$ cat config.mk
export PLATFORM = ihp-sg13g2
export DESIGN_NAME = pulse_voice_bank_flat
export DESIGN_NICKNAME = d
export VERILOG_FILES = /design/src/rtl/acp_tone_pkg.sv /design/src/rtl/pulse_voice_bank_if.sv /design/src/rtl/tone_inc_calc.sv /design/src/rtl/pulse_voice_bank.sv /design/src/flat_wrapper.sv
export SDC_FILE = /design/constraint.sdc
export NUM_CORES = 1
export LEC_CHECK = 0
export BUFFER_PORTS_ARGS = -buffer_cell sg13g2_buf_2
export CAP_MARGIN = 40
export CORE_UTILIZATION = 66
export DETAILED_ROUTE_END_ITERATION = 8
export PLACE_DENSITY = 0.88
export SLEW_MARGIN = 20
export SYNTH_ARGS = -nofsm -noshare
export SYNTH_HDL_FRONTEND = slang
export SYNTH_SLANG_ARGS = --single-unit
$ cat constraint.sdc
create_clock -name clk50mhz -period 13 [get_ports clk50mhz]
set_input_delay 1.95 -clock clk50mhz [delete_from_list [all_inputs] [get_ports clk50mhz]]
set_output_delay 1.95 -clock clk50mhz [all_outputs]
set_load 0.01 [all_outputs]
$ cat src/rtl/acp_tone_pkg.sv
// Shared constants for the pulse voice bank: note-to-increment mapping,
// duty thresholds and the rest note encoding.
package acp_tone_pkg;

  localparam int  NOTE_REST = 0;
  localparam real F_SYS_HZ  = 50.0e6;
  localparam real F_BASE_HZ = 55.0;

  typedef enum logic [1:0] {
    DUTY_12P5 = 2'b00,
    DUTY_25   = 2'b01,
    DUTY_50   = 2'b10,
    DUTY_75   = 2'b11
  } duty_e;

  // Compared against the top three accumulator bits, so each unit is 1/8 of a period.
  localparam logic [2:0] THR_12P5 = 3'd1;
  localparam logic [2:0] THR_25   = 3'd2;
  localparam logic [2:0] THR_50   = 3'd4;
  localparam logic [2:0] THR_75   = 3'd6;

  function automatic logic [2:0] duty_thresh(input logic [1:0] duty);
    case (duty)
      DUTY_12P5: duty_thresh = THR_12P5;
      DUTY_25:   duty_thresh = THR_25;
      DUTY_50:   duty_thresh = THR_50;
      default:   duty_thresh = THR_75;
    endcase
  endfunction

  // Elaboration-time only: equal-tempered pitch from A1 = 55 Hz, scaled to the
  // per-channel update rate (system clock divided by the slot count).
  function automatic int note_inc(input int note, input int num_ch, input int acc_w);
    real f_hz;
    real f_upd;
    if (note == NOTE_REST) return 0;
    f_hz  = F_BASE_HZ * (2.0 ** (real'(note - 1) / 12.0));
    f_upd = F_SYS_HZ / real'(num_ch);
    return $rtoi(f_hz * (2.0 ** acc_w) / f_upd + 0.5);
  endfunction

endpackage

$ cat src/rtl/pulse_voice_bank_if.sv
// Settings bus into the voice bank and the pulse/mix outputs back out.
interface pulse_voice_bank_if #(
    parameter int NUM_CH = 4,
    parameter int NOTE_W = 6,
    parameter int OFFS_W = 3
);
    localparam int MIX_W = $clog2(NUM_CH + 1);

    logic [NUM_CH*NOTE_W-1:0] note_in;
    logic [NUM_CH*OFFS_W-1:0] offset_mult;
    logic [NUM_CH-1:0]        offset_dir;
    logic [NUM_CH*2-1:0]      duty_sel;
    logic [NUM_CH-1:0]        ch_en;
    logic                     load;
    logic [NUM_CH-1:0]        wave_out;
    logic [MIX_W-1:0]         mix_out;

    // load is a one-cycle strobe with no ready: every clock edge that sees it
    // high captures all setting fields; ch_en is level-sensitive, not handshaked.
    modport master (
        output note_in, offset_mult, offset_dir, duty_sel, ch_en, load,
        input  wave_out, mix_out
    );

    modport slave (
        input  note_in, offset_mult, offset_dir, duty_sel, ch_en, load,
        output wave_out, mix_out
    );
endinterface

$ cat src/rtl/tone_inc_calc.sv
// Shared increment calculator: note ROM lookup followed by a detune of
// (inc >> 7) * mult, added or subtracted.
module tone_inc_calc
    import acp_tone_pkg::*;
#(
    parameter int NUM_CH = 4,
    parameter int NOTE_W = 6,
    parameter int ACC_W  = 24,
    parameter int OFFS_W = 3
) (
    input  logic [NOTE_W-1:0] note_i,
    input  logic [OFFS_W-1:0] mult_i,
    input  logic              dir_i,
    output logic [ACC_W-1:0]  inc_o
);
    localparam int ROM_DEPTH = 2 ** NOTE_W;

    logic [ACC_W-1:0] rom [ROM_DEPTH];
    logic [ACC_W-1:0] base_inc;
    logic [ACC_W-1:0] step_inc;

    for (genvar n = 0; n < ROM_DEPTH; n++) begin : g_rom
        localparam logic [ACC_W-1:0] INC = ACC_W'(note_inc(n, NUM_CH, ACC_W));
        assign rom[n] = INC;
    end

    // ROM peak stays below 2^(ACC_W-2), so neither direction can wrap.
    always_comb begin
        base_inc = rom[note_i];
        step_inc = (base_inc >> 7) * ACC_W'(mult_i);
        inc_o    = dir_i ? (base_inc - step_inc) : (base_inc + step_inc);
    end
endmodule

$ cat src/rtl/pulse_voice_bank.sv
// Time-multiplexed pulse voice bank: one accumulator update per slot,
// two-stage pipeline, wrap-synchronous setting transfer and a popcount mixer.
module pulse_voice_bank
    import acp_tone_pkg::*;
#(
    parameter int NUM_CH = 4,
    parameter int NOTE_W = 6,
    parameter int ACC_W  = 24,
    parameter int OFFS_W = 3
) (
    input  logic              clk50mhz,
    input  logic              rst,
    pulse_voice_bank_if.slave bus
);
    localparam int SLOT_W = (NUM_CH > 1) ? $clog2(NUM_CH) : 1;
    localparam int MIX_W  = $clog2(NUM_CH + 1);
    localparam logic [SLOT_W-1:0] LAST_SLOT = SLOT_W'(NUM_CH - 1);

    logic [SLOT_W-1:0] slot_q, slot_d;

    logic [NOTE_W-1:0] pend_note_q [NUM_CH];
    logic [NOTE_W-1:0] pend_note_d [NUM_CH];
    logic [OFFS_W-1:0] pend_mult_q [NUM_CH];
    logic [OFFS_W-1:0] pend_mult_d [NUM_CH];
    logic [1:0]        pend_duty_q [NUM_CH];
    logic [1:0]        pend_duty_d [NUM_CH];
    logic [NUM_CH-1:0] pend_dir_q, pend_dir_d;

    logic [NOTE_W-1:0] act_note_q [NUM_CH];
    logic [NOTE_W-1:0] act_note_d [NUM_CH];
    logic [OFFS_W-1:0] act_mult_q [NUM_CH];
    logic [OFFS_W-1:0] act_mult_d [NUM_CH];
    logic [1:0]        act_duty_q [NUM_CH];
    logic [1:0]        act_duty_d [NUM_CH];
    logic [NUM_CH-1:0] act_dir_q, act_dir_d;

    logic [ACC_W-1:0]  acc_q [NUM_CH];
    logic [ACC_W-1:0]  acc_d [NUM_CH];

    logic              s1_vld_q;
    logic [SLOT_W-1:0] s1_ch_q;
    logic [ACC_W-1:0]  s1_inc_q;
    logic [2:0]        s1_thr_q;
    logic              s1_rest_q;

    logic [NUM_CH-1:0] wave_q, wave_d;
    logic [MIX_W-1:0]  mix_q;

    logic [ACC_W-1:0]  inc_adj;
    logic [ACC_W:0]    sum;
    logic              xfer;

    assign slot_d = (slot_q == LAST_SLOT) ? '0 : slot_q + 1'b1;

    tone_inc_calc #(
        .NUM_CH (NUM_CH),
        .NOTE_W (NOTE_W),
        .ACC_W  (ACC_W),
        .OFFS_W (OFFS_W)
    ) u_inc (
        .note_i (act_note_q[slot_q]),
        .mult_i (act_mult_q[slot_q]),
        .dir_i  (act_dir_q[slot_q]),
        .inc_o  (inc_adj)
    );

    // Stage 2: accumulate the registered slot; pending settings only move to
    // active at a wrap, while disabled, or while resting, so pulses never runt.
    always_comb begin
        pend_note_d = pend_note_q;
        pend_mult_d = pend_mult_q;
        pend_duty_d = pend_duty_q;
        pend_dir_d  = pend_dir_q;
        act_note_d  = act_note_q;
        act_mult_d  = act_mult_q;
        act_duty_d  = act_duty_q;
        act_dir_d   = act_dir_q;
        acc_d       = acc_q;
        wave_d      = wave_q;
        xfer        = 1'b0;
        sum         = {1'b0, acc_q[s1_ch_q]} + {1'b0, s1_inc_q};

        if (bus.load) begin
            for (int k = 0; k < NUM_CH; k++) begin
                pend_note_d[k] = bus.note_in[k*NOTE_W +: NOTE_W];
                pend_mult_d[k] = bus.offset_mult[k*OFFS_W +: OFFS_W];
                pend_duty_d[k] = bus.duty_sel[k*2 +: 2];
                pend_dir_d[k]  = bus.offset_dir[k];
            end
        end

        if (s1_vld_q) begin
            if (!bus.ch_en[s1_ch_q]) begin
                acc_d[s1_ch_q]  = '0;
                wave_d[s1_ch_q] = 1'b0;
                xfer            = 1'b1;
            end else if (s1_rest_q) begin
                wave_d[s1_ch_q] = 1'b0;
                xfer            = 1'b1;
            end else begin
                acc_d[s1_ch_q]  = sum[ACC_W-1:0];
                wave_d[s1_ch_q] = (sum[ACC_W-1 -: 3] < s1_thr_q);
                xfer            = sum[ACC_W];
            end
        end

        if (xfer) begin
            act_note_d[s1_ch_q] = pend_note_d[s1_ch_q];
            act_mult_d[s1_ch_q] = pend_mult_d[s1_ch_q];
            act_duty_d[s1_ch_q] = pend_duty_d[s1_ch_q];
            act_dir_d[s1_ch_q]  = pend_dir_d[s1_ch_q];
        end
    end

    always_ff @(posedge clk50mhz or posedge rst) begin
        if (rst) begin
            slot_q      <= '0;
            s1_vld_q    <= 1'b0;
            s1_ch_q     <= '0;
            s1_inc_q    <= '0;
            s1_thr_q    <= '0;
            s1_rest_q   <= 1'b0;
            pend_note_q <= '{default: '0};
            pend_mult_q <= '{default: '0};
            pend_duty_q <= '{default: '0};
            pend_dir_q  <= '0;
            act_note_q  <= '{default: '0};
            act_mult_q  <= '{default: '0};
            act_duty_q  <= '{default: '0};
            act_dir_q   <= '0;
            acc_q       <= '{default: '0};
            wave_q      <= '0;
            mix_q       <= '0;
        end else begin
            slot_q      <= slot_d;
            s1_vld_q    <= 1'b1;
            s1_ch_q     <= slot_q;
            s1_inc_q    <= inc_adj;
            s1_thr_q    <= duty_thresh(act_duty_q[slot_q]);
            s1_rest_q   <= (act_note_q[slot_q] == NOTE_W'(NOTE_REST));
            pend_note_q <= pend_note_d;
            pend_mult_q <= pend_mult_d;
            pend_duty_q <= pend_duty_d;
            pend_dir_q  <= pend_dir_d;
            act_note_q  <= act_note_d;
            act_mult_q  <= act_mult_d;
            act_duty_q  <= act_duty_d;
            act_dir_q   <= act_dir_d;
            acc_q       <= acc_d;
            wave_q      <= wave_d;
            mix_q       <= MIX_W'($countones(wave_q));
        end
    end

    assign bus.wave_out = wave_q;
    assign bus.mix_out  = mix_q;
endmodule

$ cat src/flat_wrapper.sv
// flat-port wrapper written by rule: the top's interface ports become plain ports
module pulse_voice_bank_flat import acp_tone_pkg::*;
#(
    parameter int NUM_CH = 4,
    parameter int NOTE_W = 6,
    parameter int ACC_W  = 24,
    parameter int OFFS_W = 3
)
  (clk50mhz, rst, bus_note_in, bus_offset_mult, bus_offset_dir, bus_duty_sel, bus_ch_en, bus_load, bus_wave_out, bus_mix_out);
  pulse_voice_bank_if #(.NUM_CH(NUM_CH), .NOTE_W(NOTE_W), .OFFS_W(OFFS_W)) bus_i ();
  input  logic clk50mhz;
  input  logic rst;
  input wire logic [$bits(bus_i.note_in)-1:0] bus_note_in;
  input wire logic [$bits(bus_i.offset_mult)-1:0] bus_offset_mult;
  input wire logic [$bits(bus_i.offset_dir)-1:0] bus_offset_dir;
  input wire logic [$bits(bus_i.duty_sel)-1:0] bus_duty_sel;
  input wire logic [$bits(bus_i.ch_en)-1:0] bus_ch_en;
  input wire logic [$bits(bus_i.load)-1:0] bus_load;
  output wire logic [$bits(bus_i.wave_out)-1:0] bus_wave_out;
  output wire logic [$bits(bus_i.mix_out)-1:0] bus_mix_out;
  assign bus_i.note_in = bus_note_in;
  assign bus_i.offset_mult = bus_offset_mult;
  assign bus_i.offset_dir = bus_offset_dir;
  assign bus_i.duty_sel = bus_duty_sel;
  assign bus_i.ch_en = bus_ch_en;
  assign bus_i.load = bus_load;
  assign bus_wave_out = bus_i.wave_out;
  assign bus_mix_out = bus_i.mix_out;
  pulse_voice_bank #(.NUM_CH(NUM_CH), .NOTE_W(NOTE_W), .ACC_W(ACC_W), .OFFS_W(OFFS_W)) u_core (.clk50mhz(clk50mhz), .rst(rst), .bus(bus_i));
endmodule
==> results of run 1 <==
==> final timing paths <==
check	start	endpoint	slack [ns]
max	u_core.s1_ch_q[0]	u_core.act_note_q[3]	8.43
min	u_core.acc_q[54]	u_core.acc_q[54]	0.29
max reg2reg	u_core.s1_ch_q[0]	u_core.act_note_q[3]	8.43
min reg2reg	u_core.acc_q[54]	u_core.acc_q[54]	0.29
max in group asynchronous	rst	u_core.acc_q[31]	9.58
min in group asynchronous	rst	u_core.pend_duty_q[0]	1.95
==> logic make-up after synthesis <==
family          after synthesis  share of synthesized area
simple gates                391                      0.144
compound gates              251                      0.111
flops                       220                      0.465
mux                         184                      0.187
buf+inv                     156                     0.0521
xor+xnor                     65                     0.0407
other cells                   1                   0.000313
==> through the flow <==
step,hold WS (ns),area [um^2],setup WS (ns),cells,power [W]
floorplan,0.195,23200,7.12,1268,0.00188
global placement,0.271,23700,8.98,1348,0.00200
detailed placement,0.276,23700,8.74,1348,0.00203
CTS,0.283,25100,8.48,1382,0.00258
global route,0.293,25100,8.02,1382,0.00271
finish,0.286,25100,8.43,1382,0.00260
==> state kept, by name, summed over array words and instances, names as in the netlist <==
signal,cells
u_core.s1_inc_q,12
u_core.s1_rest_q,1
u_core.s1_ch_q,2
u_core.pend_dir_q,4
u_core.act_note_q,24
u_core.pend_duty_q,8
u_core.bus.wave_out,4
u_core.s1_thr_q,3
u_core.act_duty_q,8
u_core.pend_note_q,24
u_core.act_mult_q,12
u_core.acc_q,96
u_core.act_dir_q,4
u_core.bus.mix_out,3
u_core.slot_q,2
u_core.pend_mult_q,12
u_core.s1_vld_q,1
==> power by group <==
part	switching, W	internal (W)
registers	0.0000663	0.00115
logic	0.000497	0.000353
clock network	0.000191	0.000340
total	0.000755	0.00184
==> cell type report <==
type                            count  share of cell area
Multi-Input combinational cell    891               0.445
Sequential cell                   220               0.429
Timing Repair Buffer              185              0.0579
Clock buffer                       33              0.0553
Inverter                           51              0.0112
Clock inverter                      1            0.000434
Tie cell                            1            0.000289
==> routing by layer <==
| layer | wire length [um] | up-vias |
|---|---|---|
| Metal4 | 3200 | 8 |
| Metal1 | - | 4936 |
| Metal5 | 33 | - |
| Metal3 | 19600 | 578 |
| Metal2 | 24400 | 5081 |
==> layout by cell type, fill, tap and decap left out, types with 21 or more instances in the layout <==
| master | instances |
|---|---|
| inv_1 | 49 |
| mux2_1 | 134 |
| a221oi_1 | 26 |
| mux4_1 | 50 |
| nor2b_1 | 21 |
| nor2_1 | 76 |
| xnor2_1 | 49 |
| buf_1 | 124 |
| a22oi_1 | 40 |
| dfrbpq_1 | 220 |
| nand2_1 | 148 |
| a21oi_1 | 45 |
| o21ai_1 | 122 |
| nand3_1 | 31 |
| buf_16 | 28 |
| buf_2 | 61 |
| and2_1 | 21 |
==> worst min-delay path: stages, from the launching register on <==
cell and delay [ns]:
dfrbpq_1 0.18, nand2_1 0.04, o21ai_1 0.04
==> results by group, run 1 <==
STA
  – Max-slew violations: 0
  – Setup TNS: 0 ns
  – Max_slew headroom: 0.735
  – Max Clock Skew: 0.00863 ns
  – FMAX: between 200 and 250 MHz
  – Final Cycle Share: 0.352
  – Final Setup Violations: 0
  – Unrepaired setup endpoints after global routing: no
  – Final Hold Viols: 0
  – Max-fanout violation count: 0
  – Tmin final: roughly 4.6 ns
  – Slew @ Worst Pin: 0.665 ns

Clocking
  – Clock Pin Slew Worst Setup and Hold Paths: ~0.03 ns
  – # hold bufs at CTS: 0
  – Clock latency reported for the late side of the worst-skew pair: 0.30 ns
  – Root Driver: buf_8
  – CTS sink cnt: 220
  – CTS resizes: 0
  – Cts bufs inserted: 33
  – CTS tree: done
  – Bufs on Longest Clock Path: 3
  – Post-CTS setup buffers: 0
  – H-tree levels: 2

Logic synthesis
  – Syn Inst Count: around 1,300
  – Post-Syn Area: between 20,000 and 25,000 um^2
  – Unique masters post-synth: 36
  – Post-synth net total: approximately 1,300
  – Count leader, synth: dfrbpq_1
  – Post-synth top flop: dfrbpq_1
  – Synth top area cells: dfrbpq_1 47%, mux2_1 10%, mux4_1 8.2%
  – Yosys reg bits: between 200 and 250
  – YS warnings: 1
  – Post-synthesis sequential area ratio: 0.465
  – Avg Inst Size Synth: approximately 18 um^2
  – Yosys top cell area share: 0.465
  – Post-synth top area cell: dfrbpq_1
  – Top cells by count, synth: 220 x dfrbpq_1, 148 x nand2_1, 134 x mux2_1

Die
  – Tap cells: 0
  – Die Span X: between 200 and 250 um
  – Initial Util: 0.670
  – Die area: between 40,000 and 50,000 um^2
  – Num rows: between 40 and 50
  – I/O pin count: 62
  – Die height: 222 um
  – Core ar.: about 35,000 um^2

Drt
  – Remaining antenna violation count after routing: 0
  – Avg WL per Cell: roughly 34 um
  – Routed Wire Length: 47,300 um
  – Via count: roughly 11,000
  – Vias per cell: around 7.7
  – # DRC: 0
  – First-pass DRT Iterations: 5
  – First DRT Iteration DRCs: 829

Layout
  – Register area: between 10,000 and 15,000 um^2
  – Fillcell total: approximately 1,400
  – Final core occ: 0.726
  – Area occupied by multi-input gates: about 11,000 um^2
  – Fin nets: approximately 1,400
  – Ant diodes: 0
  – Layout cell share with drive strength beyond 1: 0.0781
  – Layout area overhead: 8.32%

Worst hold path
  – HP Class: flop to flop
  – Worst Hold Depth: 2

Global route
  – First-pass GRT wire length: around 74,000 um
  – Top Usage Layer GRT: Metal2
  – Largest net degree at the start of global routing: 9
  – Metal3 Usage GRT: 0.185
  – Vias in the first global route: around 10,000
  – Initial antenna violation count: 0
  – Metal4 usage: 0.00567
  – Grt Metal2 use: 0.330
  – Total Routing Usage GR: 0.126
  – Total grt overflow: 0

Critical path
  – Crit path max-delay cell type: nand4_1
  – CP Cell Sequence: buf_1 > mux4_1 > a22oi_1 > o21ai_1 > nand3_1 > a221oi_1 > o21ai_1 > o21ai_1 > o21ai_1 > o21ai_1 > nand4_1 > nor2_1 > nand3_1 > a21oi_1 > nand3_1 > buf_1 > mux2_1
  – Max Fanout on Critical Path: 8
  – Crit-path most repeated cell: o21ai_1
  – Largest delay contributor family on the critical path: compound AO/OA/AOI/OAI gates
  – Critical Path RT: 13.17 ns
  – WP buf/inv: 2
  – CP peak stage delay: approximately 0.42 ns
  – Setup CP Type: flop to flop
  – CP Data Arrival Time: approximately 4.8 ns
  – CP Capture Type: flop
  – Stages on the worst setup path: 17
  – R2R cell count: 17
  – CP Launch Type: flop

Status
  – Status: finished, final reports clean

Pwr
  – PwrDens: between 100 and 150 nW/um^2
  – Maximum VDD drop: 1.42 mV
  – P_leak: between 700 and 800 nW

Placement
  – Number of I/O port buffers: between 60 and 70
  – Post-DP HPWL: about 33,000 um
  – Gpl congestion: ~0.54

Run
  – Max-Cap Viols: 0
(Power assumes the default switching activity.)
==> run 2, diff against run 1 <==
- ABC_AREA: default -> 1
- CORE_UTILIZATION: 66 -> 61
- PLACE_DENSITY: 0.88 -> 0.82
- clock period: 13 -> 4.5 ns (I/O delays scaled with it)
==> run 2 against run 1 <==
Effect of this change:
- combinational power rose by 120%
- power rose to 2.7 times the previous value
- largest power group unchanged
- sequential share of layout area rose by 1.6 points
- area after synthesis decreased by 3.9%
- flip-flop and latch count stayed put
==> results by group, run 2 <==
Status
  – Status: finished, final reports clean (unchanged)

Pwr
  – P_leak: 896 nW (was 795 nW)
  – PwrDens: 287 nW/um^2 (was 104 nW/um^2)
  – Maximum VDD drop: 5.81 mV (was 1.42 mV)

Placement
  – Post-DP HPWL: 31,900 um (was 33,400 um)
  – Gpl congestion: 0.526 (was 0.535)
  – Area of placed instances: 22,800 um^2 (was 23,700 um^2)
  – Number of I/O port buffers: 61 (unchanged)

Logic synthesis
  – Synth top area cells: dfrbpq_1 48%, nand2_1 8.1%, mux2_1 6.3% (was dfrbpq_1 47%, mux2_1 10%, mux4_1 8.2%)
  – Post-synth top flop: dfrbpq_1 (unchanged)
  – Yosys top cell area share: 0.484 (was 0.465)
  – Yosys reg bits: 220 (unchanged)
  – Count leader, synth: nand2_1 (was dfrbpq_1)
  – Avg Inst Size Synth: 15.5 um^2 (was 18.3 um^2)
  – YS warnings: 1 (unchanged)
  – Post-synth net total: 1,491 (was 1,323)
  – Post-synth top area cell: dfrbpq_1 (unchanged)
  – Top cells by count, synth: 249 x nand2_1, 220 x dfrbpq_1, 152 x o21ai_1 (was 220 x dfrbpq_1, 148 x nand2_1, 134 x mux2_1)
  – Unique masters post-synth: 38 (was 36)
  – Post-synthesis sequential area ratio: 0.484 (was 0.465)
  – Syn Inst Count: 1,436 (was 1,268)
  – Post-Syn Area: 22,300 um^2 (was 23,200 um^2)

Critical path
  – Critical Path RT: 4.66 ns (was 13.17 ns)
  – CP Launch Type: flop (unchanged)
  – Setup CP Type: flop to flop (unchanged)
  – Crit path max-delay cell type: buf_1 (was nand4_1)
  – Max Fanout on Critical Path: 8 (unchanged)
  – CP Capture Type: flop (unchanged)
  – CP Data Arrival Time: 4.03 ns (was 4.75 ns)
  – CP peak stage delay: 0.25 ns (was 0.42 ns)
  – Crit-path most repeated cell: nand2_2 (was o21ai_1)

Clocking
  – Clock Pin Slew Worst Setup and Hold Paths: 0.03 ns (about the same)
  – Bufs on Longest Clock Path: 3 (unchanged)
  – # hold bufs at CTS: 0 (unchanged)
  – Post-CTS setup buffers: 0 (unchanged)
  – Cts bufs inserted: 33 (unchanged)
  – Clock latency reported for the late side of the worst-skew pair: 0.30 ns (about the same)
  – H-tree levels: 2 (unchanged)
  – CTS resizes: 0 (unchanged)
  – Root Driver: buf_8 (unchanged)
  – CTS tree: done (unchanged)
  – CTS sink cnt: 220 (unchanged)

STA
  – Max Clock Skew: 0.00592 ns (was 0.00863 ns)
  – Max_slew headroom: 0.850 (was 0.735)
  – Tmin final: 3.87 ns (was 4.57 ns)
  – Final Cycle Share: 0.860 (was 0.352)
  – Slew @ Worst Pin: 0.376 ns (was 0.665 ns)
  – Final Setup Violations: 0 (unchanged)
  – FMAX: 258 MHz (was 219 MHz)
  – Max-fanout violation count: 0 (unchanged)
  – Final Hold Viols: 0 (unchanged)
  – Max-slew violations: 0 (unchanged)
  – Setup TNS: 0 ns (unchanged)
  – Unrepaired setup endpoints after global routing: no (unchanged)

Drt
  – Remaining antenna violation count after routing: 0 (unchanged)
  – Vias per cell: 6.68 (was 7.67)
  – # DRC: 0 (unchanged)
  – Via count: 10,500 (was 10,600)
  – First-pass DRT Iterations: 5 (unchanged)
  – First DRT Iteration DRCs: 744 (was 829)
  – Routed Wire Length: 41,800 um (was 47,300 um)
  – Avg WL per Cell: 26.6 um (was 34.2 um)

Die
  – I/O pin count: 62 (unchanged)
  – Num rows: 50 (was 49)
  – Die height: 226 um (was 222 um)
  – Core ar.: 36,000 um^2 (was 34,600 um^2)
  – Tap cells: 0 (unchanged)
  – Die Span X: 226 um (was 222 um)
  – Die area: 51,100 um^2 (was 49,400 um^2)
  – Initial Util: 0.618 (was 0.670)

Layout
  – Most common cell after layout, fill and taps aside: nand2_1 (was dfrbpq_1)
  – Ant diodes: 0 (unchanged)
  – Max reg flops: 96 (unchanged)
  – Layout area overhead: 8.74% (was 8.32%)
  – Layout cell share with drive strength beyond 1: 0.122 (was 0.0781)
  – Most frequent cells in the layout: 249 x nand2_1, 220 x dfrbpq_1, 152 x o21ai_1 (was 220 x dfrbpq_1, 148 x nand2_1, 134 x mux2_1)
  – Final instance area: 24,200 um^2 (was 25,100 um^2)
  – Fin nets: 1,631 (was 1,438)
  – Largest regs: u_core.acc_q: 96 flops, u_core.act_note_q: 24 flops, u_core.pend_note_q: 24 flops (unchanged)
  – Most flops, register: u_core.acc_q (unchanged)

Global route
  – Largest net degree at the start of global routing: 9 (unchanged)
  – Initial antenna violation count: 0 (unchanged)
  – Total Routing Usage GR: 0.108 (was 0.126)
  – Total grt overflow: 0 (unchanged)
  – Vias in the first global route: 10,500 (about the same)
  – First-pass GRT wire length: 67,100 um (was 74,300 um)

Worst hold path
  – HP Class: flop to flop (unchanged)

Run
  – Max-Cap Viols: 0 (unchanged)
## run 2: cell types whose count changed in the layout (fill, tap and decap cells not counted), sizes merged, moves of 25 or more
cell and delta:
mux2 -57, a22oi +26, o21ai +30, nand2 +146, mux4 -50, a21oi +41
xnor2 -25, nor2 +67, inv +80
## run 2: worst max-delay path, delay by kind of cell, from the launching register on
kind                      cells  cell delay [ns]
xor gates and xnor gates      1             0.14
DFF                           1             0.24
buffers and inverters         5             0.96
and+or+nand+nor              18             1.83
AOI/OAI and AO/OA             4             0.54
## run 2: report_power, final
group / internal, W / total (W) / switching, W
Clock: 0.000982 / 0.00152 / 0.000537
Sequential: 0.00338 / 0.00357 / 0.000190
Combinational: 0.000746 / 0.00186 / 0.00112
## run 2: stage by stage
step           std cells  hold WS [ns]  worst slack (ns)  total power [W]  utilization
6_report            1575         0.292             0.630          0.00695        0.672
5_1_grt             1575         0.301             0.280          0.00728        0.672
4_1_cts             1575         0.290             0.722          0.00694        0.672
3_5_place_dp        1541         0.283             0.777          0.00542        0.634
3_3_place_gp        1541         0.277              1.00          0.00534        0.634
2_1_floorplan       1436         0.212              1.73          0.00501            -
## run 2: metal layers
metal   share of wire  routed length (um)  track usage  vias to the layer above
Metal1              -                   -            -                     5217
Metal2           0.53               22300        0.285                     4911
Metal3           0.41               17300        0.157                      394
Metal4          0.055                2290      0.00240                        2
Metal5        0.00031                  13            0                        -
## run 2: layout make-up
cell class                 instances  area, um^2
clock buffer                      33        1390
multi-input combinational       1014        9880
clock inverter                     1        10.9
fill                            1702       11800
tie                                1        7.26
sequential                       220       10800
inverter                         131         780
timing repair buffer             175        1380
## run 2: final timing paths
path | startpoint | to | slack, ns | cells after the start
min in group asynchronous | rst | u_core.act_note_q[1] | 0.63 | 2
hold / removal | u_core.acc_q[91] | u_core.acc_q[91] | 0.29 | 2
setup reg to reg | u_core.s1_ch_q[1] | u_core.act_dir_q[0] | 0.63 | 28
hold reg to reg | u_core.acc_q[91] | u_core.acc_q[91] | 0.29 | 2
max in group asynchronous | rst | u_core.acc_q[9] | 2.68 | 7
setup / recovery | u_core.s1_ch_q[1] | u_core.act_dir_q[0] | 0.63 | 28
## run 2: cell families after synthesis
family,Yosys count,share of synthesized area
and+or+nand+nor,574,0.214
AOI/OAI and AO/OA,331,0.145
DFF,220,0.484
xor gates and xnor gates,32,0.0209
other,1,0.000326
muxes,77,0.0627
buffers and inverters,201,0.0724
==> run 3, diff against run 2 <==
- CORE_UTILIZATION: 61 -> 66
- GPL_TIMING_DRIVEN: default -> 0
- PLACE_DENSITY: 0.82 -> 0.88
- SYNTH_HIERARCHICAL: default -> 1
- clock period: 4.5 -> 4.7 ns (I/O delays scaled with it)
==> run 3 against run 2 <==
Effect of this change:
- routed wire length is 23% higher
- via count is 14% higher
- die area is 3.0% lower
- clock power is 12% higher
- final cell count is 9.4% higher
- clock-buffer cell count is 8 higher
- sequential power is 5.6% higher
- clock skew is 0.0028 ns higher
==> results by group, run 3 <==
Status
  – Status: finished, final reports clean (unchanged)

Layout
  – Most common cell after layout, fill and taps aside: nand2_1 (unchanged)
  – Layout area overhead: 13.1% (was 8.74%)
  – Layout cell share with drive strength beyond 1: 0.126 (was 0.122)
  – Final core occ: 0.758 (was 0.672)
  – Most flops, register: u_core/acc_q (was u_core.acc_q)
  – Fin nets: 1,777 (was 1,631)
  – Most frequent cells in the layout: 252 x nand2_1, 232 x dfrbpq_1, 185 x o21ai_1 (was 249 x nand2_1, 220 x dfrbpq_1, 152 x o21ai_1)
  – Ant diodes: 0 (unchanged)
  – Max reg flops: 96 (unchanged)

Critical path
  – Critical Path RT: 4.87 ns (was 4.66 ns)
  – CP peak stage delay: 0.26 ns (was 0.25 ns)
  – Reg2Reg Launch Point: u_core/slot_q[0] (was u_core.s1_ch_q[1])
  – CP startpoint: u_core/slot_q[0] (was u_core.s1_ch_q[1])
  – Worst R2R Setup Slack: 0.53 ns (was 0.63 ns)
  – CP Launch Type: flop (unchanged)
  – Setup CP Type: flop to flop (unchanged)
  – Crit-path most repeated cell: buf_1 (was nand2_2)
  – Max Fanout on Critical Path: 8 (unchanged)
  – CP Capture Type: flop (unchanged)
  – Crit path max-delay cell type: o21ai_1 (was buf_1)
  – CP Data Arrival Time: 4.33 ns (was 4.03 ns)

Drt
  – WL Metal4: 5500 um (was 2290 um)
  – Vias per cell: 6.97 (was 6.68)
  – Remaining antenna violation count after routing: 0 (unchanged)
  – Via count: 12,000 (was 10,500)
  – Routed Wire Length: 51,600 um (was 41,800 um)
  – First DRT Iteration DRCs: 1,191 (was 744)
  – Routed Metal2 length: 25,500 um (was 22,300 um)
  – WL Metal3: 20,500 um (was 17,300 um)
  – Avg WL per Cell: 30.0 um (was 26.6 um)
  – # DRC: 0 (unchanged)
  – First-pass DRT Iterations: 5 (unchanged)

STA
  – Unrepaired setup endpoints after global routing: no (unchanged)
  – Max-slew violations: 0 (unchanged)
  – FMAX: 240 MHz (was 258 MHz)
  – Setup TNS: 0 ns (unchanged)
  – Final Cycle Share: 0.886 (was 0.860)
  – Max-fanout violation count: 0 (unchanged)
  – Max_slew headroom: 0.846 (was 0.850)
  – Final Hold Viols: 0 (unchanged)
  – Slew @ Worst Pin: 0.386 ns (was 0.376 ns)
  – Final Setup Violations: 0 (unchanged)
  – Tmin final: 4.17 ns (was 3.87 ns)
  – Max Clock Skew: 0.00873 ns (was 0.00592 ns)

Clocking
  – Cts bufs inserted: 38 (was 33)
  – CTS tree: done (unchanged)
  – Root Driver: buf_8 (unchanged)
  – CTS resizes: 0 (unchanged)
  – Clock Pin Slew Worst Setup and Hold Paths: 0.03 ns (about the same)
  – Clock latency reported for the late side of the worst-skew pair: 0.29 ns (was 0.30 ns)
  – CTS sink cnt: 232 (was 220)
  – H-tree levels: 3 (was 2)
  – Bufs on Longest Clock Path: 3 (unchanged)
  – # hold bufs at CTS: 0 (unchanged)
  – Post-CTS setup buffers: 0 (unchanged)

Logic synthesis
  – Post-synthesis sequential area ratio: 0.489 (was 0.484)
  – Unique masters post-synth: 36 (was 38)
  – Count leader, synth: nand2_1 (unchanged)
  – YS warnings: 5 (was 1)
  – Yosys reg bits: 232 (was 220)
  – Post-synth top area cell: dfrbpq_1 (unchanged)
  – Syn Inst Count: 1,507 (was 1,436)
  – Synth top area cells: dfrbpq_1 49%, nand2_1 7.9%, o21ai_1 7.2% (was dfrbpq_1 48%, nand2_1 8.1%, mux2_1 6.3%)
  – Post-Syn Area: 23,300 um^2 (was 22,300 um^2)
  – Yosys top cell area share: 0.489 (was 0.484)
  – Post-synth top flop: dfrbpq_1 (unchanged)
  – Avg Inst Size Synth: 15.4 um^2 (was 15.5 um^2)
  – Top cells by count, synth: 252 x nand2_1, 232 x dfrbpq_1, 185 x o21ai_1 (was 249 x nand2_1, 220 x dfrbpq_1, 152 x o21ai_1)

Pwr
  – Comb pwr share: 0.302 (was 0.268)
  – Sw Share: 0.291 (was 0.265)
  – Internal power: 0.00558 W (was 0.00511 W)
  – Net Switching: 0.00229 W (was 0.00185 W)
  – Maximum VDD drop: 9.54 mV (was 5.81 mV)
  – Power share of the clock group: 0.218 (was 0.219)
  – Sequential power share: 0.480 (was 0.513)
  – Power Total: 0.00786 W (was 0.00695 W)
  – PwrDens: 299 nW/um^2 (was 287 nW/um^2)
  – P_leak: 740 nW (was 896 nW)

Global route
  – Initial antenna violation count: 0 (unchanged)
  – Vias in the first global route: 11,600 (was 10,500)
  – Largest net degree at the start of global routing: 9 (unchanged)
  – First-pass GRT wire length: 79,800 um (was 67,100 um)
  – Total Routing Usage GR: 0.137 (was 0.108)
  – Total grt overflow: 0 (unchanged)

Die
  – Tap cells: 0 (unchanged)
  – Core ar.: 34,700 um^2 (was 36,000 um^2)
  – Die Span X: 223 um (was 226 um)
  – Num rows: 49 (was 50)
  – I/O pin count: 62 (unchanged)
  – Die height: 223 um (was 226 um)
  – Initial Util: 0.671 (was 0.618)
  – Die area: 49,600 um^2 (was 51,100 um^2)

Placement
  – Post-DP HPWL: 36,200 um (was 31,900 um)
  – Gpl congestion: 0.519 (was 0.526)
  – Number of I/O port buffers: 60 (was 61)

Worst hold path
  – HP Class: flop to flop (unchanged)
  – Min-Delay Startpoint: u_core/slot_q[0] (was u_core.acc_q[91])

Run
  – Max-Cap Viols: 0 (unchanged)
==> run 3: changes by cell type in the layout (fill, tap and decap cells not counted), sizes merged, moves of 9 or more <==
cell / change
buf: +72
o21ai: +33
nand2: +23
nor2: -16
dfrbpq: +12
tielo: +12
nand3: +10
a21o: -9
==> run 3: power groups by stage <==
| stage | logic [W] | registers [W] | clock network [W] |
|---|---|---|---|
| finish | 0.00238 | 0.00377 | 0.00171 |
| global route | 0.00260 | 0.00381 | 0.00178 |
| CTS | 0.00232 | 0.00377 | 0.00171 |
| detailed placement | 0.00227 | 0.00377 | 0 |
| global placement | 0.00214 | 0.00377 | 0 |
| floorplan | 0.00179 | 0.00372 | 0 |
==> run 3: area by class of cell <==
class	count	area (um^2)
Tie cell	13	94.3
Inverter	130	737
Sequential cell	232	11400
Timing Repair Buffer	164	1300
Clock buffer	41	1660
Fill cell	1353	8380
Multi-Input combinational cell	1068	10300
Buffer	75	822
==> run 3: through the flow <==
step                worst slack (ns)  hold slack (ns)  cell area, um^2  std cells
global placement                1.04            0.223            23900       1578
CTS                            0.659            0.239            26300       1723
detailed placement             0.806            0.223            24600       1682
floorplan                       1.80            0.191            23300       1518
global route                   0.213            0.257            26300       1723
finish                         0.534            0.244            26300       1723
==> run 3: worst paths after layout <==
kind	end	cells after the start
max	u_core/s1_inc_q[9]	29
min	u_core/s1_ch_q[0]	0
max reg2reg	u_core/s1_inc_q[9]	29
min reg2reg	u_core/s1_ch_q[0]	0
max in group asynchronous	u_core/acc_q[13]	7
min in group asynchronous	u_core/slot_q[1]	4
==> run 3: cells by family (layout without fill, tap and decap cells) <==
group / after synthesis / in the layout / synth area share
DFF: 232 / 232 / 0.489
and+or+nand+nor: 600 / 600 / 0.214
other: 2 / 13 / 0.000624
AOI/OAI and AO/OA: 358 / 358 / 0.148
xor gates and xnor gates: 26 / 26 / 0.0162
buffers and inverters: 205 / 410 / 0.0670
muxes: 84 / 84 / 0.0656
==> run 3: critical path: cells and delay by family (launching register included) <==
| kind | cells | cell delay [ns] |
|---|---|---|
| AND/OR/NAND/NOR | 15 | 1.54 |
| buffers and inverters | 9 | 1.54 |
| AO/OA/AOI/OAI | 5 | 0.74 |
| flip-flops | 1 | 0.20 |
==> run 3: layer usage <==
metal / part of all wire / global-route usage
Metal2: 0.49 / 0.355
Metal5: 0.0020 / 0
Metal3: 0.40 / 0.195
Metal4: 0.11 / 0.0180
